--- src/rtl/mcpu_prog_loader.sv ---
// -----------------------------------------------------------------------------
// mcpu_prog_loader
//
// Hardware program loader/dumper for the MCPU instruction RAM. A host stream
// (testbench or UART bridge) issues commands that zero-fill the RAM, stream
// instruction words into it, read it back out, or release the CPU from reset.
// The block owns the single RAM write/read port while it is busy.
//
// Ports
//   clk, reset            rising-edge clock, asynchronous active-low reset
//   cmd_valid/ready       command handshake; op 0=CLEAR 1=LOAD 2=DUMP 3=RUN
//   cmd_op/base/len       command fields, sampled in the accept cycle
//   in_valid/ready/data   load word stream (only consumed while loading)
//   out_valid/ready/data  dump word stream
//   mem_we/re/addr/wdata  RAM port; mem_rdata is valid one cycle after mem_re
//   mem_rdata
//   cpu_reset             active-high reset to the MCPU
//   busy                  high whenever the loader is not idle
//   done                  one-cycle pulse when a command completes
//   err                   one-cycle pulse when a command is rejected
// -----------------------------------------------------------------------------
module mcpu_prog_loader #(
  parameter int WORD_SIZE  = 16,
  parameter int ADDR_WIDTH = 8,
  parameter int RAM_SIZE   = 256
) (
  input  logic                  clk,
  input  logic                  reset,
  input  logic                  cmd_valid,
  output logic                  cmd_ready,
  input  logic [1:0]            cmd_op,
  input  logic [ADDR_WIDTH-1:0] cmd_base,
  input  logic [ADDR_WIDTH:0]   cmd_len,
  input  logic                  in_valid,
  output logic                  in_ready,
  input  logic [WORD_SIZE-1:0]  in_data,
  output logic                  out_valid,
  input  logic                  out_ready,
  output logic [WORD_SIZE-1:0]  out_data,
  output logic                  mem_we,
  output logic                  mem_re,
  output logic [ADDR_WIDTH-1:0] mem_addr,
  output logic [WORD_SIZE-1:0]  mem_wdata,
  input  logic [WORD_SIZE-1:0]  mem_rdata,
  output logic                  cpu_reset,
  output logic                  busy,
  output logic                  done,
  output logic                  err
);

  localparam int LW = ADDR_WIDTH + 1;

  localparam logic [1:0] OP_CLEAR = 2'd0;
  localparam logic [1:0] OP_LOAD  = 2'd1;
  localparam logic [1:0] OP_DUMP  = 2'd2;
  localparam logic [1:0] OP_RUN   = 2'd3;

  typedef enum logic [2:0] {
    S_IDLE,
    S_CLEAR,
    S_LOAD,
    S_DUMP_RD,
    S_DUMP_OUT,
    S_FIN
  } state_t;

  state_t                  r_state;
  state_t                  w_state_nxt;
  logic [ADDR_WIDTH-1:0]   r_base;
  logic [LW-1:0]           r_len;
  logic [LW-1:0]           r_cnt;
  logic                    r_cpu_reset;
  logic                    r_err;
  logic                    r_hold;
  logic [WORD_SIZE-1:0]    r_out_data;

  logic                    w_accept;
  logic [LW:0]             w_end;
  logic                    w_range_bad;
  logic                    w_len_zero;
  logic                    w_last;
  logic                    w_clear_last;
  logic [ADDR_WIDTH-1:0]   w_idx_addr;
  logic                    w_cnt_inc;
  logic                    w_err_nxt;

  // cmd_ready is also forced low while reset is held so every handshake
  // output reads inactive during reset.
  assign cmd_ready    = (r_state == S_IDLE) & reset;
  assign w_accept     = cmd_valid & cmd_ready;

  // One extra bit on the sum so base+len can be compared against RAM_SIZE
  // without overflow; this is what guarantees addresses never wrap.
  assign w_end        = (LW+1)'(cmd_base) + (LW+1)'(cmd_len);
  assign w_range_bad  = (w_end > (LW+1)'(RAM_SIZE));
  assign w_len_zero   = (cmd_len == '0);

  assign w_last       = ((r_cnt + LW'(1)) == r_len);
  assign w_clear_last = (r_cnt == LW'(RAM_SIZE - 1));
  assign w_idx_addr   = r_base + r_cnt[ADDR_WIDTH-1:0];

  assign busy         = (r_state != S_IDLE);
  assign done         = (r_state == S_FIN);
  assign err          = r_err;

  // Non-RUN commands assert CPU reset combinationally in the accept cycle,
  // so the CPU never runs while its program is being rewritten.
  assign cpu_reset    = r_cpu_reset | (w_accept & (cmd_op != OP_RUN));

  // First DUMP_OUT cycle forwards the RAM read data directly (it is only
  // valid for that one cycle); afterwards the captured copy is shown.
  assign out_data     = ((r_state == S_DUMP_OUT) && !r_hold) ? mem_rdata : r_out_data;

  // State register
  always_ff @(posedge clk or negedge reset) begin
    if (!reset) begin
      r_state <= S_IDLE;
    end else begin
      r_state <= w_state_nxt;
    end
  end

  // Next-state and RAM/stream port decode
  always_comb begin
    w_state_nxt = r_state;
    mem_we      = 1'b0;
    mem_re      = 1'b0;
    mem_addr    = '0;
    mem_wdata   = '0;
    in_ready    = 1'b0;
    out_valid   = 1'b0;
    w_cnt_inc   = 1'b0;
    w_err_nxt   = 1'b0;

    case (r_state)
      S_IDLE: begin
        if (w_accept) begin
          case (cmd_op)
            OP_RUN:   w_state_nxt = S_FIN;
            OP_CLEAR: w_state_nxt = S_CLEAR;
            default: begin
              if (w_range_bad) begin
                w_err_nxt = 1'b1;
              end else if (w_len_zero) begin
                w_state_nxt = S_FIN;
              end else if (cmd_op == OP_LOAD) begin
                w_state_nxt = S_LOAD;
              end else begin
                w_state_nxt = S_DUMP_RD;
              end
            end
          endcase
        end
      end

      S_CLEAR: begin
        mem_we    = 1'b1;
        mem_addr  = r_cnt[ADDR_WIDTH-1:0];
        w_cnt_inc = 1'b1;
        if (w_clear_last) begin
          w_state_nxt = S_FIN;
        end
      end

      S_LOAD: begin
        in_ready = 1'b1;
        if (in_valid) begin
          mem_we    = 1'b1;
          mem_addr  = w_idx_addr;
          mem_wdata = in_data;
          w_cnt_inc = 1'b1;
          if (w_last) begin
            w_state_nxt = S_FIN;
          end
        end
      end

      S_DUMP_RD: begin
        mem_re      = 1'b1;
        mem_addr    = w_idx_addr;
        w_state_nxt = S_DUMP_OUT;
      end

      S_DUMP_OUT: begin
        out_valid = 1'b1;
        if (out_ready) begin
          w_cnt_inc   = 1'b1;
          w_state_nxt = w_last ? S_FIN : S_DUMP_RD;
        end
      end

      S_FIN: begin
        w_state_nxt = S_IDLE;
      end

      default: begin
        w_state_nxt = S_IDLE;
      end
    endcase
  end

  // Command latch, word counter, CPU reset and error pulse
  always_ff @(posedge clk or negedge reset) begin
    if (!reset) begin
      r_base      <= '0;
      r_len       <= '0;
      r_cnt       <= '0;
      r_cpu_reset <= 1'b1;
      r_err       <= 1'b0;
    end else begin
      r_err <= w_err_nxt;
      if (w_accept) begin
        r_base      <= cmd_base;
        r_len       <= cmd_len;
        r_cnt       <= '0;
        r_cpu_reset <= (cmd_op != OP_RUN);
      end else if (w_cnt_inc) begin
        r_cnt <= r_cnt + LW'(1);
      end
    end
  end

  // Dump output capture: r_hold marks that the forwarded word has been
  // stored and must be replayed from r_out_data until the consumer takes it.
  always_ff @(posedge clk or negedge reset) begin
    if (!reset) begin
      r_hold     <= 1'b0;
      r_out_data <= '0;
    end else begin
      r_hold <= (r_state == S_DUMP_OUT) && !out_ready;
      if ((r_state == S_DUMP_OUT) && !r_hold) begin
        r_out_data <= mem_rdata;
      end
    end
  end

endmodule
--- config.mk ---
export PLATFORM = asap7
export DESIGN_NAME = mcpu_prog_loader
export DESIGN_NICKNAME = d
export VERILOG_FILES = /design/src/rtl/mcpu_prog_loader.sv
export SDC_FILE = /design/constraint.sdc
export NUM_CORES = 1
export LEC_CHECK = 0
export ABC_AREA = 1
export BUFFER_PORTS_ARGS = -buffer_cell BUFx2_ASAP7_75t_R
export CAP_MARGIN = 5
export CORE_ASPECT_RATIO = 1.2
export CORE_MARGIN = 1
export CORE_UTILIZATION = 50
export CORNER = TC
export DETAILED_ROUTE_END_ITERATION = 8
export HOLD_SLACK_MARGIN = 2.0
export PLACE_DENSITY = 0.77
export SYNTH_ARGS = -nofsm -noshare
export SYNTH_HDL_FRONTEND = slang
export SYNTH_SLANG_ARGS = --single-unit
--- constraint.sdc ---
# times in ps, capacitances in fF
create_clock -name clk -period 496 [get_ports clk]
set_input_delay 99.2 -clock clk [delete_from_list [all_inputs] [get_ports clk]]
set_output_delay 99.2 -clock clk [all_outputs]
set_load 1 [all_outputs]
==> results of run 1 <==
## kinds of logic after synthesis
kind of cell | after synthesis
XOR/XNOR | 23
adder cells (fa/ha/maj) | 5
AND/OR/NAND/NOR | 135
flip-flops | 48
buffers and inverters | 60
other | 1
AO/OA/AOI/OAI | 92
## power by group
| group | leakage (µW) | switching [µW] | internal, µW |
|---|---|---|---|
| Clock | 0.00107 | 33.2 | 31.8 |
| Sequential | 0.00823 | 0 | 77.9 |
| Combinational | 0.0449 | 18.0 | 14.7 |
| Total | 0.0542 | 51.3 | 124 |
## layer usage
metal | part of all wire (%) | up-vias
M1 | - | 1433
M2 | 35 | 1988
M3 | 50 | 203
M4 | 9.5 | 52
M5 | 4.9 | 0
M6 | 0 | 0
M7 | 0 | -
## worst reg2reg max path: cells and delay by family, from the launching register on
kind                   cells  stage delay, ps
buffers and inverters      1              38
AO/OA/AOI/OAI              2              37
XOR/XNOR                   2              70
flip-flops                 1              67
AND/OR/NAND/NOR            6             145
## placed cells by master (no fill, tap or decap), types with 2 or more instances in the layout
cell type	n
AND2x2	13
AND3x1	21
AO21x1	27
AO22x1	8
AO32x1	6
AOI21x1	9
BUFx2	102
BUFx3	17
BUFx4	5
BUFx8	2
DFFASRHQNx1	48
FAx1	5
INVx1	40
INVx2	4
NAND2x1	37
NAND3x1	3
NAND3x2	4
NOR2x1	42
NOR2x2	2
NOR3x1	2
OA21x2	19
OAI21x1	17
OAI22x1	3
OR2x2	5
OR4x1	2
TIEHIx1	48
XNOR2x1	2
XNOR2x2	4
XOR2x1	2
XOR2x2	15
## registers in the layout, summed over array words and instances, names as in the netlist
signal and cells:
r_out_data 16, r_cnt 9, r_len 9, r_base 8
r_state 3, err 1, r_cpu_reset 1, r_hold 1
## timing repair
| action | in CTS | in global routing |
|---|---|---|
| gates resized for setup | 2 | 2 |
| endpoints found under the setup margin | 2 | 3 |
| pin swaps | 5 | 2 |
| setup buffers | 1 | 1 |
## area by class of cell
cell class	instances	area, µm²	area share, %
tie	48	2.10	3.36
tap	80	2.33	3.73
sequential	48	18.2	29.1
timing repair buffer	119	8.92	14.3
multi-input combinational	255	28.1	45.0
inverter	44	1.98	3.17
clock buffer	7	0.860	1.38
## metrics by stage
stage / utilization (%) / setup TNS, ps / total power, µW / cell area [µm²]
5_1_grt: 63.8 / -42.8 / 182 / 62.5
4_1_cts: 63.7 / -31.5 / 177 / 62.4
3_3_place_gp: 62.7 / 0 / 113 / 61.4
2_1_floorplan: - / 0 / 99.7 / 52.0
6_report: 63.8 / -22.3 / 176 / 62.5
3_5_place_dp: 62.7 / -19.5 / 113 / 61.4
## worst max-delay path by stage
stage | end | slack (ps) | cells after the start
finish | mem_addr[7] | -22 | 14
global route | mem_addr[7] | -39 | 14
CTS | mem_addr[7] | -32 | 14
detailed placement | r_state[1]$_DFFE_PN0P_ | -7 | 20
global placement | r_state[0]$_DFFE_PN0P_ | 9 | 20
floorplan | mem_addr[7] | 35 | 14
==> impl_metrics.yaml, run 1 <==
clock_tree:
  clk_latency_ps: 57
  ctsLongestPathBuffers: 2
  cts_tree: "built"
  numCtsBuffers: 5
  clock_tree.root_cell: "BUFx4"
  h-tree-depth: 2
  cts.hold.buffers_added: 0
  cts_num_sinks: 48
  clk_pin_slew_ps: 25
setup_path:
  r2r_end: "r_state[1]$_DFFE_PN0P_"
  cp-startpoint: "r_cnt[0]$_DFFE_PN0P_"
  cp_top_family: "compound AO/OA/AOI/OAI gates"
  worstSetupEndpointType: "output pin"
  crit_path_frequent_cell: "FAx1"
  worst-endpoint-arrival_ps: 419
  cp_slowest_stage_delay_ps: 67
  reg2reg_from: "r_cnt[0]$_DFFE_PN0P_"
  crit_path_start_kind: "flip-flop"
  path_class: "flip-flop to output pin"
  cp_slowest_cell: "DFFASRHQNx1"
  path_buf_inv: 4
  path_cells: "NOR2x1 -> INVx2 -> OA21x2 -> OA22x2 -> FAx1 -> FAx1 -> INVx1 -> FAx1 -> INVx1 -> NAND2x1 -> OA21x2 -> XOR2x2 -> AO22x2 -> BUFx3"
  regToRegSetupSlack_ps: 134
  rr_worst_depth: 11
  worst_ep_required_time_ps: 397
  worstPathMaxFanout: 2
pwr:
  powerDensity_nw_per_um2: 2810
  p_leak_uw: 0.0542
  peakVddDrop_mv: 1.24
logic_synthesis:
  synth_comb_area_leader: "simple AND/OR/NAND/NOR gates"
  ys_types: 36
  synth_simple_gate_area_share_pct: 26.9
  synth_compound_area_share_pct: 19.8
  syn_inst: 364
  synthXorXnorAreaFrac_pct: 7.50
  synth_commonest_cells: "48 x DFFASRHQNx1, 42 x NOR2x1, 41 x INVx1"
  synth-seq-cells: 48
  async_flop_share_pct: 100
  synth.avg_cell_area_um2: 0.137
  yosysSeqAreaShare_pct: 36.4
  syn-cell-area_um2: 50.0
  yosysTopAreaCell: "DFFASRHQNx1"
  yosysMostFrequentCell: "DFFASRHQNx1"
  synth_top_area_share_pct: 36.4
  synth_area_leaders: "DFFASRHQNx1 36%, NOR2x1 7.4%, NAND2x1 6.5%"
  synth-warning-count: 1
  synth_flop_cell: "DFFASRHQNx1"
  synthAdderAreaFrac_pct: 2.04
global_routing:
  use_m4_pct: 2.43
  gr-usage-m2_pct: 18.5
  overflow: 0
  grt_pass1_wl_um: 1610
  busiest_layer: "M2"
  grt_pass1_vias: 3495
  grt_max_degree: 49
  grt_usage_pct: 8.54
  grt_use_m3_pct: 17.6
floorplanning:
  die_w_um: 11.1
  fp.dieArea_um2: 144
  io_pins: 105
  coreArea_um2: 98.0
  start_util_pct: 51.0
  chipHeight_um: 12.9
  rows: 40
routing:
  vias: 3676
  wl_m4_um: 93
  drt.antenna.violating_nets: 0
  drtPass1Iterations: 4
  post-route-drc-count: 0
  drt_iter0_markers: 73
  wl_m3_um: 489
  wl_um: 975
  wl_per_cell_um: 1.62
  wl_m2_um: 343
  via_per_inst: 6.12
final_layout:
  stdcell_count: 601
  drive_above_1_share_pct: 37.8
  nFillCells: 561
  diodes: 0
  area_delta_synth_final_pct: 25.2
  finalNetCount: 582
hold_path:
  min_to: "r_base[7]$_DFFE_PN0P_"
  hold_depth: 2
  hp-class: "input port to flip-flop"
  hp-start: "cmd_base[7]"
timing:
  fmax_mhz: 1930
  tightestPinTransition_ps: 143
  finalSetupViolCount: 1
  drv_slew: 0
  hold_viol: 0
  period_share_pct: 104
  rsz0062_at_grt: "yes"
  fin_skew_ps: 3.08
  fin_hold_ws_ps: 60.3
  relSlewSlack_pct: 55.2
  finalCriticalPeriod_ps: 518
  setup_ws_ps: -22.3
job:
  maxCapViolCount: 0
placement:
  preCtsSetupSlack_ps: -7.31
  dp.cells: 592
  io_buffers: 104
  hpwl_um: 820
  gp_congestion: 0.568
outcome:
  status: "finished, violations left"
  violations: "setup timing"
Power figures use the tool's default switching activity.
==> run 2, diff against run 1 <==
Settings changed: CORE_UTILIZATION 50 to 54, PLACE_DENSITY 0.77 to default, PLACE_DENSITY_LB_ADDON from default to 0.12.
==> run 2 against run 1 <==
Effect of this change: sequential power is 0.6% lower; largest cell class unchanged; highest routed layer unchanged; flip-flop and latch count stayed put; global-route usage is 0.55 points higher; worst hold slack worse by 5.0 ps; the run still ends with setup timing unresolved.
==> impl_metrics.yaml, run 2 (synthesized netlist as in run 1, its figures left out) <==
outcome:
  status: "finished, violations left"
  violations: "setup timing"
placement:
  gp_congestion: 0.562
  io_buffers: 104
  hpwl_um: 810
  placed_area_um2: 61.3
  dp.cells: 588
timing:
  finalSetupViolCount: 1
  setup_ws_ps: -31.6
  hold_viol: 0
  tightestPinTransition_ps: 146
  finalCriticalPeriod_ps: 528
  fin_skew_ps: 6.38
  period_share_pct: 106
  drv_slew: 0
  fmax_mhz: 1900
  setup_tns_ps: -31.6
  relSlewSlack_pct: 54.3
  fin_hold_ws_ps: 55.3
  rsz0062_at_grt: "yes"
clock_tree:
  clk_latency_ps: 58
  cts_num_sinks: 48
  clk_pin_slew_ps: 40
  h-tree-depth: 2
  cts.hold.buffers_added: 0
  ctsLongestPathBuffers: 2
  cts_tree: "built"
  clock_tree.root_cell: "BUFx2"
  numCtsBuffers: 5
setup_path:
  worstSetupEndpointType: "output pin"
  crit_path_frequent_cell: "FAx1"
  cp_slowest_cell: "DFFASRHQNx1"
  path_cells: "NOR2x1 -> INVx2 -> OA21x2 -> OA22x2 -> FAx1 -> FAx1 -> INVx1 -> FAx1 -> INVx1 -> NAND2x1 -> OA21x2 -> XOR2x2 -> AO22x2 -> BUFx3"
  crit_path_start_kind: "flip-flop"
  worst_ep_required_time_ps: 397
  cp-startpoint: "r_base[0]$_DFFE_PN0P_"
  cp_slowest_stage_delay_ps: 68
  path_class: "flip-flop to output pin"
  reg2reg_from: "r_cnt[3]$_DFFE_PN0P_"
  worst-endpoint-arrival_ps: 428
  worstPathMaxFanout: 3
final_layout:
  layout.cells.most_common_list: "109 x BUFx2, 48 x DFFASRHQNx1, 48 x TIEHIx1, 42 x NOR2x1, 40 x INVx1"
  largestRegisters: "r_out_data x16, r_cnt x9, r_len x9"
  diodes: 0
  finalNetCount: 581
  regArea_um2: 18.2
  stdcell_count: 597
  area_delta_synth_final_pct: 24.4
  largest_reg_flops: 16
  final_common_cell: "BUFx2"
  stdcell_area_um2: 62.1
  nFillCells: 533
  top_register: "r_out_data"
  drive_above_1_share_pct: 37.8
  fin_util_pct: 69.2
  multi_input_area_um2: 28.1
routing:
  wl_m4_um: 85
  via_per_inst: 6.07
  wl_m2_um: 318
  drtPass1Iterations: 3
  wl_um: 959
  post-route-drc-count: 0
  wl_m3_um: 485
  drt_iter0_markers: 61
  wl_per_cell_um: 1.61
  vias: 3621
  drt.antenna.violating_nets: 0
floorplanning:
  chipHeight_um: 12.5
  fp.dieArea_um2: 135
  io_pins: 105
  coreArea_um2: 89.8
  die_w_um: 10.8
  start_util_pct: 55.7
  rows: 38
pwr:
  seqPwrFrac_pct: 47.0
  p_leak_uw: 0.0538
  pwr-share-clk_pct: 33.3
  comb_power_share_pct: 19.7
  p_int_uw: 113
  netSwitchingPower_uw: 51.9
  swShare_pct: 31.5
  peakVddDrop_mv: 1.12
  powerDensity_nw_per_um2: 2650
global_routing:
  overflow: 0
  grt_pass1_wl_um: 1550
  grt_pass1_vias: 3608
  grt_usage_pct: 9.09
  grt_max_degree: 49
hold_path:
  hp-class: "input port to flip-flop"
  hp-start: "cmd_base[7]"
job:
  maxCapViolCount: 0
-- run 2: worst paths after layout --
check / to / slack, ps / depth (start not counted)
max: mem_addr[7] / -32 / 14
min: r_base[7]$_DFFE_PN0P_ / 55 / 2
max reg2reg: r_state[2]$_DFFE_PN0P_ / 135 / 10
min reg2reg: r_out_data[10]$_DFF_PN0_ / 65 / 2
max in group asynchronous: r_cpu_reset$_DFFE_PN1P_ / 360 / 2
min in group asynchronous: r_state[2]$_DFFE_PN0P_ / 74 / 2
-- run 2: stage by stage --
| step | power, µW | setup WS, ps |
|---|---|---|
| 3_3_place_gp | 113 | 6.85 |
| 5_1_grt | 171 | -52.8 |
| 4_1_cts | 166 | -41.2 |
| 2_1_floorplan | 99.7 | 35.0 |
| 6_report | 165 | -31.6 |
| 3_5_place_dp | 113 | -2.16 |
-- run 2: power groups by stage --
stage / clock [µW] / sequential [µW] / combinational, µW
final: 54.8 / 77.4 / 32.5
after global routing: 59.1 / 77.4 / 34.3
after CTS: 56.0 / 77.4 / 32.5
after detailed placement: 0 / 80.5 / 32.5
after global placement: 0 / 80.5 / 32.1
after floorplan: 0 / 80.5 / 19.2
-- run 2: cell type report --
cell class	instances	area share, %
Multi-Input combinational cell	255	45.3
Timing Repair Buffer	118	14.2
Clock buffer	8	1.10
Tie cell	48	3.38
Inverter	44	3.19
Sequential cell	48	29.3
Tap cell	76	3.57
-- run 2: worst max-delay path: cells and delay by family, from the launching register on --
kind | cells | cell delay, ps
AO/OA/AOI/OAI | 4 | 96
XOR/XNOR | 1 | 27
adder cells (fa/ha/maj) | 3 | 77
buffers and inverters | 4 | 66
flip-flops | 1 | 68
AND/OR/NAND/NOR | 2 | 37
-- run 2: what timing repair did --
action	in CTS	in global routing
setup buffers	0	1
pin swaps	6	4
resized for setup	4	0
cloned	0	0
endpoints found under the setup margin	2	3
-- run 2: per-layer routing --
layer	part of all wire [%]	global-route usage, %
M3	51	19.4
M7	0	0
M5	7.2	4.63
M2	33	18.0
M6	0	0
M4	8.9	2.55
